==> src/rtl/spi_mcp3202_scan.sv <==
// SPI master for the MCP3202 12-bit ADC with CH0/CH1 round-robin scanning.
// Free-run or single-shot triggering, min CS-high time, overrun flag.
module spi_mcp3202_scan #(
   parameter int unsigned SCK_DIV    = 900,
   parameter int unsigned SAMPLE_DIV = 200000,
   parameter int unsigned TCSH_MIN   = 50,
   parameter bit          SGL        = 1'b1
) (
   input  logic        clk_i,
   input  logic        rst_i,
   input  logic        en_i,
   input  logic        trig_i,
   input  logic [1:0]  ch_mask_i,
   input  logic        miso_i,
   output logic        mosi_o,
   output logic        sck_o,
   output logic        cs_n_o,
   output logic [11:0] data_o,
   output logic        data_ch_o,
   output logic        dv_o,
   output logic        busy_o,
   output logic        ovr_o
);

   localparam int unsigned PW = $clog2(SCK_DIV);
   localparam int unsigned TW = (SAMPLE_DIV > 2) ? $clog2(SAMPLE_DIV) : 1;
   localparam int unsigned CW = (TCSH_MIN > 0) ? $clog2(TCSH_MIN + 1) : 1;

   localparam logic [PW-1:0] P_LAST = PW'(SCK_DIV - 1);
   localparam logic [PW-1:0] P_HALF = PW'(SCK_DIV / 2);
   localparam logic [TW-1:0] T_LAST = TW'(SAMPLE_DIV - 1);
   localparam logic [CW-1:0] C_MIN  = CW'(TCSH_MIN);
   localparam logic [4:0]    B_LAST = 5'd16;
   localparam logic [4:0]    B_DAT0 = 5'd5;

   typedef enum logic [1:0] {
      IDLE,
      WAIT_CSH,
      XFER,
      DONE
   } state_t;

   state_t        state_q, state_d;
   logic [TW-1:0] tick_q, tick_d;
   logic [CW-1:0] cshi_q, cshi_d;
   logic [4:0]    bit_q, bit_d;
   logic [PW-1:0] ph_q, ph_d;
   logic [11:0]   sreg_q, sreg_d;
   logic          ch_q, ch_d;
   logic          last_q, last_d;
   logic [11:0]   data_q, data_d;
   logic          dch_q, dch_d;

   logic tick;
   logic req;
   logic cs_met;
   logic nxt_ch;

   assign tick   = en_i && (tick_q == T_LAST);
   assign req    = (trig_i | tick) & (|ch_mask_i);
   assign cs_met = (cshi_q == C_MIN);

   assign cs_n_o    = (state_q != XFER);
   assign sck_o     = (state_q == XFER) && (ph_q >= P_HALF);
   assign dv_o      = (state_q == DONE);
   assign busy_o    = (state_q != IDLE);
   assign ovr_o     = req && (state_q != IDLE);
   assign data_o    = data_q;
   assign data_ch_o = dch_q;

   // Round-robin channel pick: alternate when both enabled, else the one set.
   always_comb begin
      nxt_ch = ch_mask_i[1];
      if (ch_mask_i == 2'b11) begin
         nxt_ch = ~last_q;
      end
   end

   // Command bit on MOSI for the current bit slot of the frame.
   always_comb begin
      mosi_o = 1'b0;
      if (state_q == XFER) begin
         case (bit_q)
            5'd0:    mosi_o = 1'b1;
            5'd1:    mosi_o = SGL;
            5'd2:    mosi_o = ch_q;
            5'd3:    mosi_o = 1'b1;
            default: mosi_o = 1'b0;
         endcase
      end
   end

   // Next-state logic for the FSM, timers and the receive datapath.
   always_comb begin
      state_d = state_q;
      bit_d   = bit_q;
      ph_d    = ph_q;
      sreg_d  = sreg_q;
      ch_d    = ch_q;
      last_d  = last_q;
      data_d  = data_q;
      dch_d   = dch_q;

      tick_d = tick_q + TW'(1);
      if (!en_i || tick) begin
         tick_d = '0;
      end

      cshi_d = cshi_q;
      if (!cs_n_o) begin
         cshi_d = '0;
      end else if (!cs_met) begin
         cshi_d = cshi_q + CW'(1);
      end

      unique case (state_q)
         IDLE: begin
            if (req) begin
               ch_d    = nxt_ch;
               last_d  = nxt_ch;
               bit_d   = '0;
               ph_d    = '0;
               state_d = cs_met ? XFER : WAIT_CSH;
            end
         end
         WAIT_CSH: begin
            if (cs_met) begin
               state_d = XFER;
            end
         end
         XFER: begin
            if (ph_q == P_HALF && bit_q >= B_DAT0) begin
               sreg_d = {sreg_q[10:0], miso_i};
            end
            if (ph_q == P_LAST) begin
               ph_d = '0;
               if (bit_q == B_LAST) begin
                  state_d = DONE;
                  data_d  = sreg_q;
                  dch_d   = ch_q;
               end else begin
                  bit_d = bit_q + 5'd1;
               end
            end else begin
               ph_d = ph_q + PW'(1);
            end
         end
         DONE: begin
            state_d = IDLE;
         end
         default: begin
            state_d = IDLE;
         end
      endcase
   end

   // State and datapath registers with synchronous reset.
   always_ff @(posedge clk_i) begin
      if (rst_i) begin
         state_q <= IDLE;
         tick_q  <= '0;
         cshi_q  <= '0;
         bit_q   <= '0;
         ph_q    <= '0;
         sreg_q  <= '0;
         ch_q    <= 1'b0;
         last_q  <= 1'b1;
         data_q  <= '0;
         dch_q   <= 1'b0;
      end else begin
         state_q <= state_d;
         tick_q  <= tick_d;
         cshi_q  <= cshi_d;
         bit_q   <= bit_d;
         ph_q    <= ph_d;
         sreg_q  <= sreg_d;
         ch_q    <= ch_d;
         last_q  <= last_d;
         data_q  <= data_d;
         dch_q   <= dch_d;
      end
   end

endmodule

==> config.mk <==
export PLATFORM = ihp-sg13g2
export DESIGN_NAME = spi_mcp3202_scan
export DESIGN_NICKNAME = d
export VERILOG_FILES = /design/src/rtl/spi_mcp3202_scan.sv
export SDC_FILE = /design/constraint.sdc
export NUM_CORES = 1
export LEC_CHECK = 0
export ABC_AREA = 0
export BUFFER_PORTS_ARGS = -buffer_cell sg13g2_buf_4
export CAP_MARGIN = 5
export CELL_PAD_IN_SITES_DETAIL_PLACEMENT = 1
export CELL_PAD_IN_SITES_GLOBAL_PLACEMENT = 2
export CORE_MARGIN = 20
export CORE_UTILIZATION = 37
export CTS_CLUSTER_DIAMETER = 200
export CTS_CLUSTER_SIZE = 6
export DETAILED_ROUTE_END_ITERATION = 12
export MAX_ROUTING_LAYER = Metal4
export PLACE_DENSITY = 0.86
export SLEW_MARGIN = 20
export SYNTH_ARGS = -nofsm -noshare
export SYNTH_HDL_FRONTEND = slang
export SYNTH_SLANG_ARGS = --single-unit
==> constraint.sdc <==
create_clock -name clk_i -period 1.3 [get_ports clk_i]
set_input_delay 0.065 -clock clk_i [delete_from_list [all_inputs] [get_ports clk_i]]
set_output_delay 0.065 -clock clk_i [all_outputs]
set_load 0.03 [all_outputs]
==> results_tabular.tex, run 1 <==
\begin{tabular}{lr}
\hline
Metric & Value \\
\hline
\multicolumn{2}{l}{\textbf{Synth}} \\
Fraction of synthesized cell area taken by the top area cell type & 0.548 \\
Cell type with the largest total area after synthesis & sg13g2\_dfrbpq\_1 \\
Yosys Warn Count & 1 \\
Post-synth cell types & 35 \\
Fraction of the yosys area taken by sequential cells & 0.548 \\
Synthesized area per cell & 16.9 µm² \\
Largest cells by area after synthesis & sg13g2\_dfrbpq\_1 55\%, sg13g2\_nand2\_1 6.8\%, sg13g2\_a21oi\_1 5.1\%, sg13g2\_nor2\_1 4.8\%, sg13g2\_xnor2\_1 3.8\% \\
Post-synthesis cell area & 0.00608 mm² \\
Syn Inst Count & 359 \\
Post-synthesis register bit count & 68 \\
\multicolumn{2}{l}{\textbf{Pwr}} \\
Power per standard cell area & 557 mW/mm² \\
Clock share of power & 0.344 \\
Static leakage & 0.475 µW \\
P\_int & 3850 µW \\
Sequential Power Share & 0.626 \\
Net load switching power & 711 µW \\
Maximum resistive drop on vdd & 5.77 mV \\
Share of total power in combinational logic & 0.029 \\
Switching part of the total power & 0.156 \\
\multicolumn{2}{l}{\textbf{Clock tree}} \\
Worst-case clock buffer depth & 2 \\
CTS HTree Levels & 4 \\
Master cell of the clock root buffer & sg13g2\_buf\_4 \\
Clock tree from TritonCTS & done \\
Clock Pin Slew Worst Setup and Hold Paths & 30 ps \\
Inserted Clock Buffers & 17 \\
Clk sinks & 68 \\
Worst skew pair latency & 340 ps \\
\multicolumn{2}{l}{\textbf{Place}} \\
Final weighted congestion of routability-driven global placement & 0.567 \\
\# port buffers & 25 \\
Detailed placer's ending HPWL & 8.27 mm \\
\multicolumn{2}{l}{\textbf{Global routing}} \\
Pin count of the biggest net entering global routing & 17 \\
Gr usage total & 0.0776 \\
Aggregate global routing overflow & 0 \\
Via count of the first global-routing pass & 3071 \\
First-pass GRT wire length & 18.2 mm \\
Antenna violations before repair & 0 \\
\multicolumn{2}{l}{\textbf{Timing}} \\
Slew Limit Fails & 0 \\
Max-fanout violation count & 1 \\
Max Freq & 0.720 GHz \\
Clock tree skew after final layout & 3.75 ps \\
Final count of hold timing violations & 0 \\
Slew headroom & 0.908 \\
Final setup violation count & 5 \\
Total Neg Setup Slack & -190 ps \\
RSZ-0062 raised after global routing & true \\
Final worst slack & -88.8 ps \\
Crit path time final & 1390 ps \\
Post-route fraction of the period consumed by the critical path & 1.07 \\
Tightest hold margin & 89.4 ps \\
Least-Margin Pin Slew & 230 ps \\
\multicolumn{2}{l}{\textbf{Setup path}} \\
Endpoint of the worst register-to-register path & ph\_q[9]\$\_SDFFE\_PP0P\_ \\
Crit Path Max Fanout & 2 \\
R2R Setup Slk & -30 ps \\
Crit path from & tick\_q[0]\$\_SDFF\_PP0\_ \\
CP Class & reg -> out \\
Data required time of the worst path & 1240 ps \\
Cell count of the worst reg-to-reg path & 7 \\
CP Capture Type & primary output \\
WP data arrival & 1320 ps \\
Kind of launch point of the worst setup path & flip-flop \\
R2R Path Start & tick\_q[0]\$\_SDFF\_PP0\_ \\
\multicolumn{2}{l}{\textbf{Cells and area}} \\
Number of antenna repair diodes & 0 \\
Final core occ & 0.514 \\
Fraction of final layout cells sized beyond drive strength 1 & 0.195 \\
Layout-stage area growth over the synthesis result & 34.8\% \\
Number of nets in the layout & 547 \\
\multicolumn{2}{l}{\textbf{Floorplan}} \\
Effective utilization at floorplan & 0.382 \\
Chip height & 168 µm \\
Tap Cells & 0 \\
Die span in x & 168 µm \\
Core Rows & 33 \\
Ports placed on the boundary & 26 \\
Core region area & 0.0159 mm² \\
DIE AREA & 0.0283 mm² \\
\multicolumn{2}{l}{\textbf{Route}} \\
Violation count after the first detailed-routing iteration & 96 \\
Routed length per instance & 20.5 µm \\
Total length of routed Metal3 wires & 4.61 mm \\
Metal2 Wirelength & 6.39 mm \\
Metal4 WL & 288 µm \\
\# DRC & 0 \\
Post-route ant nets & 0 \\
Total via count in the routed design & 2821 \\
Final WL & 11.3 mm \\
Total iterations of the first detailed-routing run & 4 \\
Mean number of vias per cell & 5.13 \\
\multicolumn{2}{l}{\textbf{Worst hold path}} \\
Count of cells along the worst hold path & 5 \\
Hold Startpoint & trig\_i \\
Kind of path behind the tightest hold check & in -> reg \\
Hold worst-path end & ph\_q[4]\$\_SDFFE\_PP0P\_ \\
\multicolumn{2}{l}{\textbf{Run status}} \\
Outcome & finished, violations left \\
Violations in the final reports & fanout limit, setup timing \\
\multicolumn{2}{l}{\textbf{Flow run}} \\
Max-capacitance violation count & 0 \\
\hline
\end{tabular}
## layer usage
layer   up-vias  track usage  part of all wire
Metal1     1558            -                 -
Metal2     1225        0.147              0.57
Metal3       38       0.0828              0.41
Metal4        0      0.00177             0.026
Metal5        -            -                 0
## power by group through the flow
| stage | clock (µW) | sequential [µW] | combinational [µW] |
|---|---|---|---|
| floorplan | 0 | 2880 | 74.9 |
| global placement | 0 | 2890 | 113 |
| global route | 1710 | 2860 | 152 |
| finish | 1570 | 2860 | 134 |
| detailed placement | 0 | 2890 | 115 |
| CTS | 1620 | 2860 | 127 |
## flip-flops by register name, summed over array words and instances (netlist names)
name	cells
last_q	1
data_o	12
cshi_q	6
ch_q	1
tick_q	18
data_ch_o	1
bit_q	5
ph_q	10
state_q	2
sreg_q	12
## repair_timing
action                     4_1_cts  5_1_grt
hold buffers                     4        1
setup endpoints to repair        7       58
setup buffers                   31       18
hold endpoints to repair         7        1
pin swaps                       12       21
resized for setup               13       26
## worst max-delay path by stage
stage                         endpoint  depth (start not counted)  slack, ps
2_1_floorplan  data_o[10]$_SDFFE_PP0P_                          7         20
3_3_place_gp     tick_q[12]$_SDFF_PP0_                          7         50
3_5_place_dp     bit_q[1]$_SDFFE_PP0P_                          8        -20
4_1_cts                          ovr_o                          7       -130
5_1_grt                          ovr_o                          7       -230
6_report                         ovr_o                          7        -90
## synthesized netlist by cell type (all sizes together)
cell type	number
a21o	2
a21oi	44
a221oi	1
a22oi	1
and2	8
and3	4
and4	2
buf	12
dfrbpq	68
inv	13
nand2	67
nand2b	8
nand3	12
nand3b	1
nand4	7
nor2	40
nor2b	8
nor3	7
nor4	7
o21ai	10
or2	5
or3	4
or4	1
tiehi	1
xnor2	16
xor2	10
## logic make-up after synthesis
| group | count (synthesis) | share of synthesized area |
|---|---|---|
| simple gates | 181 | 0.261 |
| other cells | 1 | 0.00119 |
| buf+inv | 25 | 0.0299 |
| xor+xnor | 26 | 0.0621 |
| compound gates | 58 | 0.0979 |
| flops | 68 | 0.548 |
## placed cells by master, fill, tap and decap left out, types with 3 or more instances in the layout
master,synthesis,layout
sg13g2_xor2_1,10,10
sg13g2_nand2_2,10,16
sg13g2_xnor2_1,16,16
sg13g2_and2_1,8,8
sg13g2_and3_1,4,4
sg13g2_nor2b_2,2,3
sg13g2_nor4_2,1,3
sg13g2_or3_1,4,4
sg13g2_a21oi_1,34,29
sg13g2_or2_1,4,4
sg13g2_tiehi,1,68
sg13g2_dlygate4sd3_1,0,5
sg13g2_buf_2,3,9
sg13g2_nor2b_1,6,5
sg13g2_o21ai_1,10,10
sg13g2_nand2_1,57,51
sg13g2_nor2_1,40,38
sg13g2_inv_1,12,24
sg13g2_nor4_1,6,4
sg13g2_dfrbpq_1,68,68
sg13g2_buf_4,0,29
sg13g2_a21oi_2,10,15
sg13g2_buf_8,1,22
sg13g2_nand4_1,7,7
sg13g2_buf_1,8,58
sg13g2_nand2b_1,8,6
sg13g2_nand3_1,12,12
sg13g2_nor3_1,6,5
## per-stage QoR
stage / cell area, µm² / cells / worst slack, ps / total power [µW]
after CTS: 7930 / 539 / -132 / 4600
after detailed placement: 7270 / 494 / -20.6 / 3000
after floorplan: 6560 / 426 / 17.6 / 2960
after global routing: 8190 / 550 / -229 / 4720
final: 8190 / 550 / -88.8 / 4560
after global placement: 7270 / 494 / 54.5 / 3000
## critical path, stage by stage (launching register included)
cell             delay, ps
sg13g2_dfrbpq_1        180
sg13g2_and4_1          170
sg13g2_and3_1          130
sg13g2_buf_2            80
sg13g2_and3_1          120
sg13g2_o21ai_1          80
sg13g2_nor2_1           90
sg13g2_buf_4           130
## cell type report
type	count	area, µm²
inverters	13	72.6
fillers	1089	7730
flip-flops and latches	68	3330
multi-input cells	265	2660
clock inverters	12	65.3
clock buffers	17	392
tie cells	68	494
repair buffers	107	1180
No activity file was read; power rests on OpenSTA's default activity.
==> inputs of run 2 (changes only) <==
--- a/config.mk
+++ b/config.mk
@@ -17,6 +17,7 @@
 export DETAILED_ROUTE_END_ITERATION = 12
 export MAX_ROUTING_LAYER = Metal4
 export PLACE_DENSITY = 0.86
+export RECOVER_POWER = 100
 export SLEW_MARGIN = 20
 export SYNTH_ARGS = -nofsm -noshare
 export SYNTH_HDL_FRONTEND = slang
==> results_tabular.tex, run 2 (synthesis gave the netlist of run 1 again) <==
\begin{tabular}{lr}
\hline
Metric & Value \\
\hline
\multicolumn{2}{l}{\textbf{Route}} \\
Total length of routed Metal3 wires & 4.60 mm (-0.24\%) \\
Violation count after the first detailed-routing iteration & 93 (-3.1\%) \\
Final WL & 11.3 mm (+0.11\%) \\
Mean number of vias per cell & 5.11 (-0.28\%) \\
Metal4 WL & 217 µm (-25\%) \\
Total via count in the routed design & 2813 (-0.28\%) \\
Post-route ant nets & 0 (unchanged) \\
Total iterations of the first detailed-routing run & 4 (unchanged) \\
Metal2 Wirelength & 6.48 mm (+1.5\%) \\
\# DRC & 0 (unchanged) \\
Routed length per instance & 20.5 µm (+0.11\%) \\
\multicolumn{2}{l}{\textbf{Floorplan}} \\
Tap Cells & 0 (unchanged) \\
Die span in x & 168 µm (unchanged) \\
Effective utilization at floorplan & 0.382 (unchanged) \\
Chip height & 168 µm (unchanged) \\
Core Rows & 33 (unchanged) \\
Core region area & 0.0159 mm² (unchanged) \\
DIE AREA & 0.0283 mm² (unchanged) \\
Ports placed on the boundary & 26 (unchanged) \\
\multicolumn{2}{l}{\textbf{Setup path}} \\
Maximum cell stage delay along the critical path & 180 ps (about the same) \\
Kind of launch point of the worst setup path & flip-flop \\
WP data arrival & 1320 ps (about the same) \\
Data required time of the worst path & 1240 ps (about the same) \\
Slowest stage cell, crit path & sg13g2\_dfrbpq\_1 \\
CP Capture Type & primary output \\
Crit Path Max Fanout & 2 (unchanged) \\
CP Class & reg -> out \\
List of cells traversed by the critical path & and4\_1, and3\_1, buf\_2, and3\_1, o21ai\_1, nor2\_1, buf\_4 \\
Library cell appearing most often on the critical path & sg13g2\_and3\_1 \\
\multicolumn{2}{l}{\textbf{Timing}} \\
Max-fanout violation count & 1 (unchanged) \\
Final count of hold timing violations & 0 (unchanged) \\
Least-Margin Pin Slew & 231 ps (+0.861 ps) \\
Final worst slack & -89.6 ps (-0.814 ps) \\
Clock tree skew after final layout & 4.44 ps (+0.691 ps) \\
Final setup violation count & 14 (+9) \\
Post-route fraction of the period consumed by the critical path & 1.07 (about the same) \\
Crit path time final & 1390 ps (+0.814 ps) \\
Max Freq & 0.720 GHz (about the same) \\
RSZ-0062 raised after global routing & true \\
Total Neg Setup Slack & -307 ps (-117 ps) \\
Slew headroom & 0.908 (about the same) \\
Tightest hold margin & 90.5 ps (+1.02 ps) \\
Slew Limit Fails & 0 (unchanged) \\
\multicolumn{2}{l}{\textbf{Cells and area}} \\
Most flop-heavy register & tick\_q \\
Number of antenna repair diodes & 0 (unchanged) \\
Most frequent cells in the layout & 76 x sg13g2\_buf\_1, 68 x sg13g2\_dfrbpq\_1, 68 x sg13g2\_tiehi, 51 x sg13g2\_nand2\_1, 38 x sg13g2\_nor2\_1 \\
Most common cell after layout, fill and taps aside & sg13g2\_buf\_1 \\
Number of nets in the layout & 547 (unchanged) \\
Fraction of final layout cells sized beyond drive strength 1 & 0.155 (-0.0400) \\
Max FFs per register & 18 (unchanged) \\
Final core occ & 0.506 (-0.00877) \\
Layout-stage area growth over the synthesis result & 32.5\% \\
\multicolumn{2}{l}{\textbf{Clock tree}} \\
Master cell of the clock root buffer & sg13g2\_buf\_4 \\
Clock tree from TritonCTS & done \\
Clock Pin Slew Worst Setup and Hold Paths & 30 ps (about the same) \\
Inserted Clock Buffers & 17 (unchanged) \\
Clk sinks & 68 (unchanged) \\
Worst-case clock buffer depth & 2 (unchanged) \\
CTS HTree Levels & 4 (unchanged) \\
Worst skew pair latency & 340 ps (about the same) \\
\multicolumn{2}{l}{\textbf{Global routing}} \\
First-pass GRT wire length & 18.2 mm (unchanged) \\
Via count of the first global-routing pass & 3071 (unchanged) \\
Gr usage total & 0.0776 (unchanged) \\
Pin count of the biggest net entering global routing & 17 (unchanged) \\
Aggregate global routing overflow & 0 (unchanged) \\
Antenna violations before repair & 0 (unchanged) \\
\multicolumn{2}{l}{\textbf{Run status}} \\
Outcome & finished, violations left \\
Violations in the final reports & fanout limit, setup timing \\
\multicolumn{2}{l}{\textbf{Pwr}} \\
Power per standard cell area & 567 mW/mm² (+1.7\%) \\
Maximum resistive drop on vdd & 5.83 mV (+1.1\%) \\
Total Power Consumption & 4560 µW (about the same) \\
Static leakage & 0.479 µW (+0.85\%) \\
\multicolumn{2}{l}{\textbf{Place}} \\
\# port buffers & 25 (unchanged) \\
Worst setup timing slack at the placement stage & -20.6 ps (unchanged) \\
Detailed placer's ending HPWL & 8.27 mm (unchanged) \\
Final weighted congestion of routability-driven global placement & 0.567 (unchanged) \\
\multicolumn{2}{l}{\textbf{Flow run}} \\
Max-capacitance violation count & 0 (unchanged) \\
\multicolumn{2}{l}{\textbf{Worst hold path}} \\
Kind of path behind the tightest hold check & in -> reg \\
\hline
\end{tabular}
## run 2: metal layers
layer,vias up,share of wire,GRT usage
Metal5,-,0,-
Metal4,0,0.019,0.00177
Metal3,30,0.41,0.0828
Metal2,1223,0.57,0.147
Metal1,1560,-,-
## run 2: power breakdown
group	switching (µW)	internal, µW
sequential	11.2	2850
combinational	83.1	49.1
clock	618	955
total	713	3850
## run 2: metrics by stage
stage	instance area (µm²)	std cells
detailed placement	7270	494
finish	8050	550
floorplan	6560	426
global route	8050	550
CTS	7930	539
global placement	7270	494
## run 2: layout make-up
class	count	area, µm²
Sequential cell	68	3330
Multi-Input combinational cell	265	2640
Clock inverter	12	65.3
Timing Repair Buffer	107	1060
Fill cell	1104	7870
Tie cell	68	494
Inverter	13	70.8
Clock buffer	17	392
## run 2: timing repair
item | in CTS | in global routing
hold buffers | 4 | 1
gates resized for setup | 13 | 26
setup endpoints to repair | 7 | 58
pin swaps | 12 | 21
setup buffers | 31 | 18
hold endpoints to repair | 7 | 1
## run 2: final timing paths
check | start | endpoint | slack, ps | cells after the start
setup reg to reg | ph_q[4]$_SDFFE_PP0P_ | data_ch_o$_SDFFE_PP0P_ | -30 | 9
hold / removal | trig_i | ph_q[4]$_SDFFE_PP0P_ | 90 | 5
hold reg to reg | data_o[6]$_SDFFE_PP0P_ | data_o[6]$_SDFFE_PP0P_ | 300 | 2
setup / recovery | tick_q[3]$_SDFF_PP0_ | ovr_o | -90 | 7
## run 2: critical path: cells and delay by family, from the launching register on
family,cells,cell delay [ps]
AOI/OAI and AO/OA,1,80
buffers and inverters,2,210
DFF,1,180
and+or+nand+nor,4,520
==> inputs of run 3 (changes only) <==
--- a/config.mk
+++ b/config.mk
@@ -12,6 +12,7 @@
 export CELL_PAD_IN_SITES_GLOBAL_PLACEMENT = 2
 export CORE_MARGIN = 20
 export CORE_UTILIZATION = 37
+export CTS_BUF_LIST = sg13g2_buf_8 sg13g2_buf_16
 export CTS_CLUSTER_DIAMETER = 200
 export CTS_CLUSTER_SIZE = 6
 export DETAILED_ROUTE_END_ITERATION = 12
==> results_tabular.tex, run 3 (synthesis gave the netlist of run 1 again) <==
\begin{tabular}{lr}
\hline
Metric & Value \\
\hline
\multicolumn{2}{l}{\textbf{Run status}} \\
Outcome & finished, violations left \\
Violations in the final reports & fanout limit, setup timing \\
\multicolumn{2}{l}{\textbf{Floorplan}} \\
Chip height & 168 µm (unchanged) \\
Core region area & 0.0159 mm² (unchanged) \\
Effective utilization at floorplan & 0.382 (unchanged) \\
Tap Cells & 0 (unchanged) \\
Die span in x & 168 µm (unchanged) \\
Ports placed on the boundary & 26 (unchanged) \\
Core Rows & 33 (unchanged) \\
DIE AREA & 0.0283 mm² (unchanged) \\
\multicolumn{2}{l}{\textbf{Pwr}} \\
P\_int & 4760 µW (+24\%) \\
Maximum resistive drop on vdd & 4.80 mV (-18\%) \\
Clock share of power & 0.469 (+0.124) \\
Power per standard cell area & 686 mW/mm² (+21\%) \\
Static leakage & 0.476 µW (-0.61\%) \\
Share of total power in combinational logic & 0.023 (-0.006) \\
Net load switching power & 868 µW (+22\%) \\
Sequential Power Share & 0.508 (-0.118) \\
Switching part of the total power & 0.154 (-0.00209) \\
\multicolumn{2}{l}{\textbf{Timing}} \\
Post-route fraction of the period consumed by the critical path & 1.04 (-0.0274) \\
Tightest hold margin & 24.5 ps (-65.9 ps) \\
Clock tree skew after final layout & 5.23 ps (+0.791 ps) \\
Max-fanout violation count & 1 (unchanged) \\
Crit path time final & 1350 ps (-35.6 ps) \\
Final count of hold timing violations & 0 (unchanged) \\
Max Freq & 0.739 GHz (+2.6\%) \\
Final setup violation count & 1 (-13) \\
Slew Limit Fails & 0 (unchanged) \\
Final worst slack & -54.1 ps (+35.6 ps) \\
RSZ-0062 raised after global routing & true \\
Least-Margin Pin Slew & 214 ps (-17.0 ps) \\
Slew headroom & 0.915 (+0.00677) \\
\multicolumn{2}{l}{\textbf{Setup path}} \\
Kind of launch point of the worst setup path & flip-flop \\
CP Class & reg -> out \\
Crit Path Max Fanout & 2 (unchanged) \\
Slowest stage cell, crit path & sg13g2\_and4\_1 \\
Maximum cell stage delay along the critical path & 190 ps (about the same) \\
CP Capture Type & primary output \\
Data required time of the worst path & 1240 ps (about the same) \\
List of cells traversed by the critical path & nor2b\_1, and4\_1, buf\_1, and3\_1, o21ai\_1, nor2\_1, buf\_4 \\
Cell count of the worst reg-to-reg path & 9 (unchanged) \\
WP data arrival & 1290 ps (-30 ps) \\
Logic depth of the worst setup path including buffers & 7 (unchanged) \\
Buf/Inv on CP & 2 (unchanged) \\
Family with the most delay on the worst path & simple AND/OR/NAND/NOR gates \\
\multicolumn{2}{l}{\textbf{Route}} \\
Metal4 WL & 271 µm (+25\%) \\
Violation count after the first detailed-routing iteration & 75 (-19\%) \\
Metal2 Wirelength & 6.51 mm (+0.45\%) \\
Total length of routed Metal3 wires & 4.58 mm (-0.54\%) \\
Mean number of vias per cell & 5.13 (+0.25\%) \\
Post-route ant nets & 0 (unchanged) \\
Routed length per instance & 21.0 µm (+2.0\%) \\
\# DRC & 0 (unchanged) \\
Final WL & 11.4 mm (+0.52\%) \\
Total via count in the routed design & 2779 (-1.2\%) \\
Total iterations of the first detailed-routing run & 4 (unchanged) \\
\multicolumn{2}{l}{\textbf{Place}} \\
Final weighted congestion of routability-driven global placement & 0.567 (unchanged) \\
\# port buffers & 25 (unchanged) \\
Detailed placer's ending HPWL & 8.27 mm (unchanged) \\
\multicolumn{2}{l}{\textbf{Worst hold path}} \\
Count of cells along the worst hold path & 5 (unchanged) \\
Kind of path behind the tightest hold check & in -> reg \\
\multicolumn{2}{l}{\textbf{Global routing}} \\
Aggregate global routing overflow & 0 (unchanged) \\
Via count of the first global-routing pass & 3070 (-0.033\%) \\
Antenna violations before repair & 0 (unchanged) \\
Gr usage total & 0.0798 (+0.00224) \\
First-pass GRT wire length & 18.6 mm (+2.5\%) \\
Pin count of the biggest net entering global routing & 17 (unchanged) \\
\multicolumn{2}{l}{\textbf{Clock tree}} \\
Inserted Clock Buffers & 17 (unchanged) \\
Worst skew pair latency & 290 ps (-50 ps) \\
Clk sinks & 68 (unchanged) \\
Clock Pin Slew Worst Setup and Hold Paths & 30 ps (about the same) \\
Worst-case clock buffer depth & 2 (unchanged) \\
Clock tree from TritonCTS & done \\
CTS HTree Levels & 4 (unchanged) \\
Master cell of the clock root buffer & sg13g2\_buf\_8 \\
\multicolumn{2}{l}{\textbf{Cells and area}} \\
Number of antenna repair diodes & 0 (unchanged) \\
Max FFs per register & 18 (unchanged) \\
Most common cell after layout, fill and taps aside & sg13g2\_buf\_1 \\
Most flop-heavy register & tick\_q \\
Most frequent cells in the layout & 70 x sg13g2\_buf\_1, 68 x sg13g2\_tiehi, 67 x sg13g2\_dfrbpq\_1, 56 x sg13g2\_nand2\_1, 38 x sg13g2\_nor2\_1 \\
Fill cells & 1077 (-2.4\%) \\
Fraction of final layout cells sized beyond drive strength 1 & 0.140 (-0.0143) \\
Number of nets in the layout & 539 (-1.5\%) \\
Layout-stage area growth over the synthesis result & 35.0\% \\
Final core occ & 0.515 (+0.00946) \\
\multicolumn{2}{l}{\textbf{Flow run}} \\
Max-capacitance violation count & 0 (unchanged) \\
\hline
\end{tabular}
run 3: cell types whose count changed in the layout (fill, tap and decap cells not counted), moves of 5 or more:
cell | before | now
sg13g2_buf_2 | 7 | 13
sg13g2_nand2_2 | 16 | 11
sg13g2_buf_1 | 76 | 70
sg13g2_buf_8 | 22 | 4
sg13g2_buf_16 | 1 | 16
sg13g2_nand2_1 | 51 | 56
run 3: final cells by class:
| type | instances | area [µm²] | area share |
|---|---|---|---|
| Tie cell | 68 | 494 | 0.0602 |
| Multi-Input combinational cell | 265 | 2600 | 0.317 |
| Inverter | 13 | 70.8 | 0.00863 |
| Clock inverter | 12 | 65.3 | 0.00796 |
| Timing Repair Buffer | 99 | 891 | 0.109 |
| Sequential cell | 68 | 3330 | 0.406 |
| Clock buffer | 17 | 749 | 0.0914 |
run 3: worst paths after layout:
path	end	from	slack (ps)
worst max-delay path	ovr_o	tick_q[16]$_SDFF_PP0_	-50
worst min-delay path	ch_q$_SDFFE_PP0P_	ch_mask_i[1]	20
worst max register to register	bit_q[0]$_SDFFE_PP0P_	tick_q[16]$_SDFF_PP0_	10
worst min register to register	data_o[1]$_SDFFE_PP0P_	data_o[1]$_SDFFE_PP0P_	300
run 3: what timing repair did:
item                                   in CTS  in global routing
setup buffers                              14                 10
pin swaps                                  11                 15
endpoints found under the hold margin       7                  0
resized for setup                           4                 17
setup endpoints to repair                  16                 48
hold buffers                                3                  0
run 3: worst reg2reg max path: cells and delay by family (launching register included):
family / cells / stage delay [ps]
and+or+nand+nor: 4 / 490
DFF: 1 / 170
buffers and inverters: 3 / 300
AOI/OAI and AO/OA: 2 / 200
run 3: per-layer routing:
metal	up-vias	track usage	share of wire
Metal2	1198	0.154	0.57
Metal1	1543	-	-
Metal5	-	-	0
Metal4	0	0.00161	0.024
Metal3	38	0.0830	0.40
run 3: per-stage QoR:
stage	cell area [µm²]	setup TNS, ps	total power, µW	std cells	worst slack [ps]
floorplan	6560	0	2960	426	17.6
global placement	7270	0	3000	494	54.5
detailed placement	7270	-32.9	3000	494	-20.6
CTS	8210	-105	5680	534	-105
global route	8200	-1750	5790	542	-151
finish	8200	-54.1	5630	542	-54.1
run 3: power groups by stage:
| stage | clock network (µW) | registers [µW] | logic [µW] |
|---|---|---|---|
| 6_report | 2640 | 2860 | 127 |
| 5_1_grt | 2790 | 2860 | 145 |
| 4_1_cts | 2700 | 2860 | 124 |
| 3_5_place_dp | 0 | 2890 | 115 |
| 3_3_place_gp | 0 | 2890 | 113 |
| 2_1_floorplan | 0 | 2880 | 74.9 |
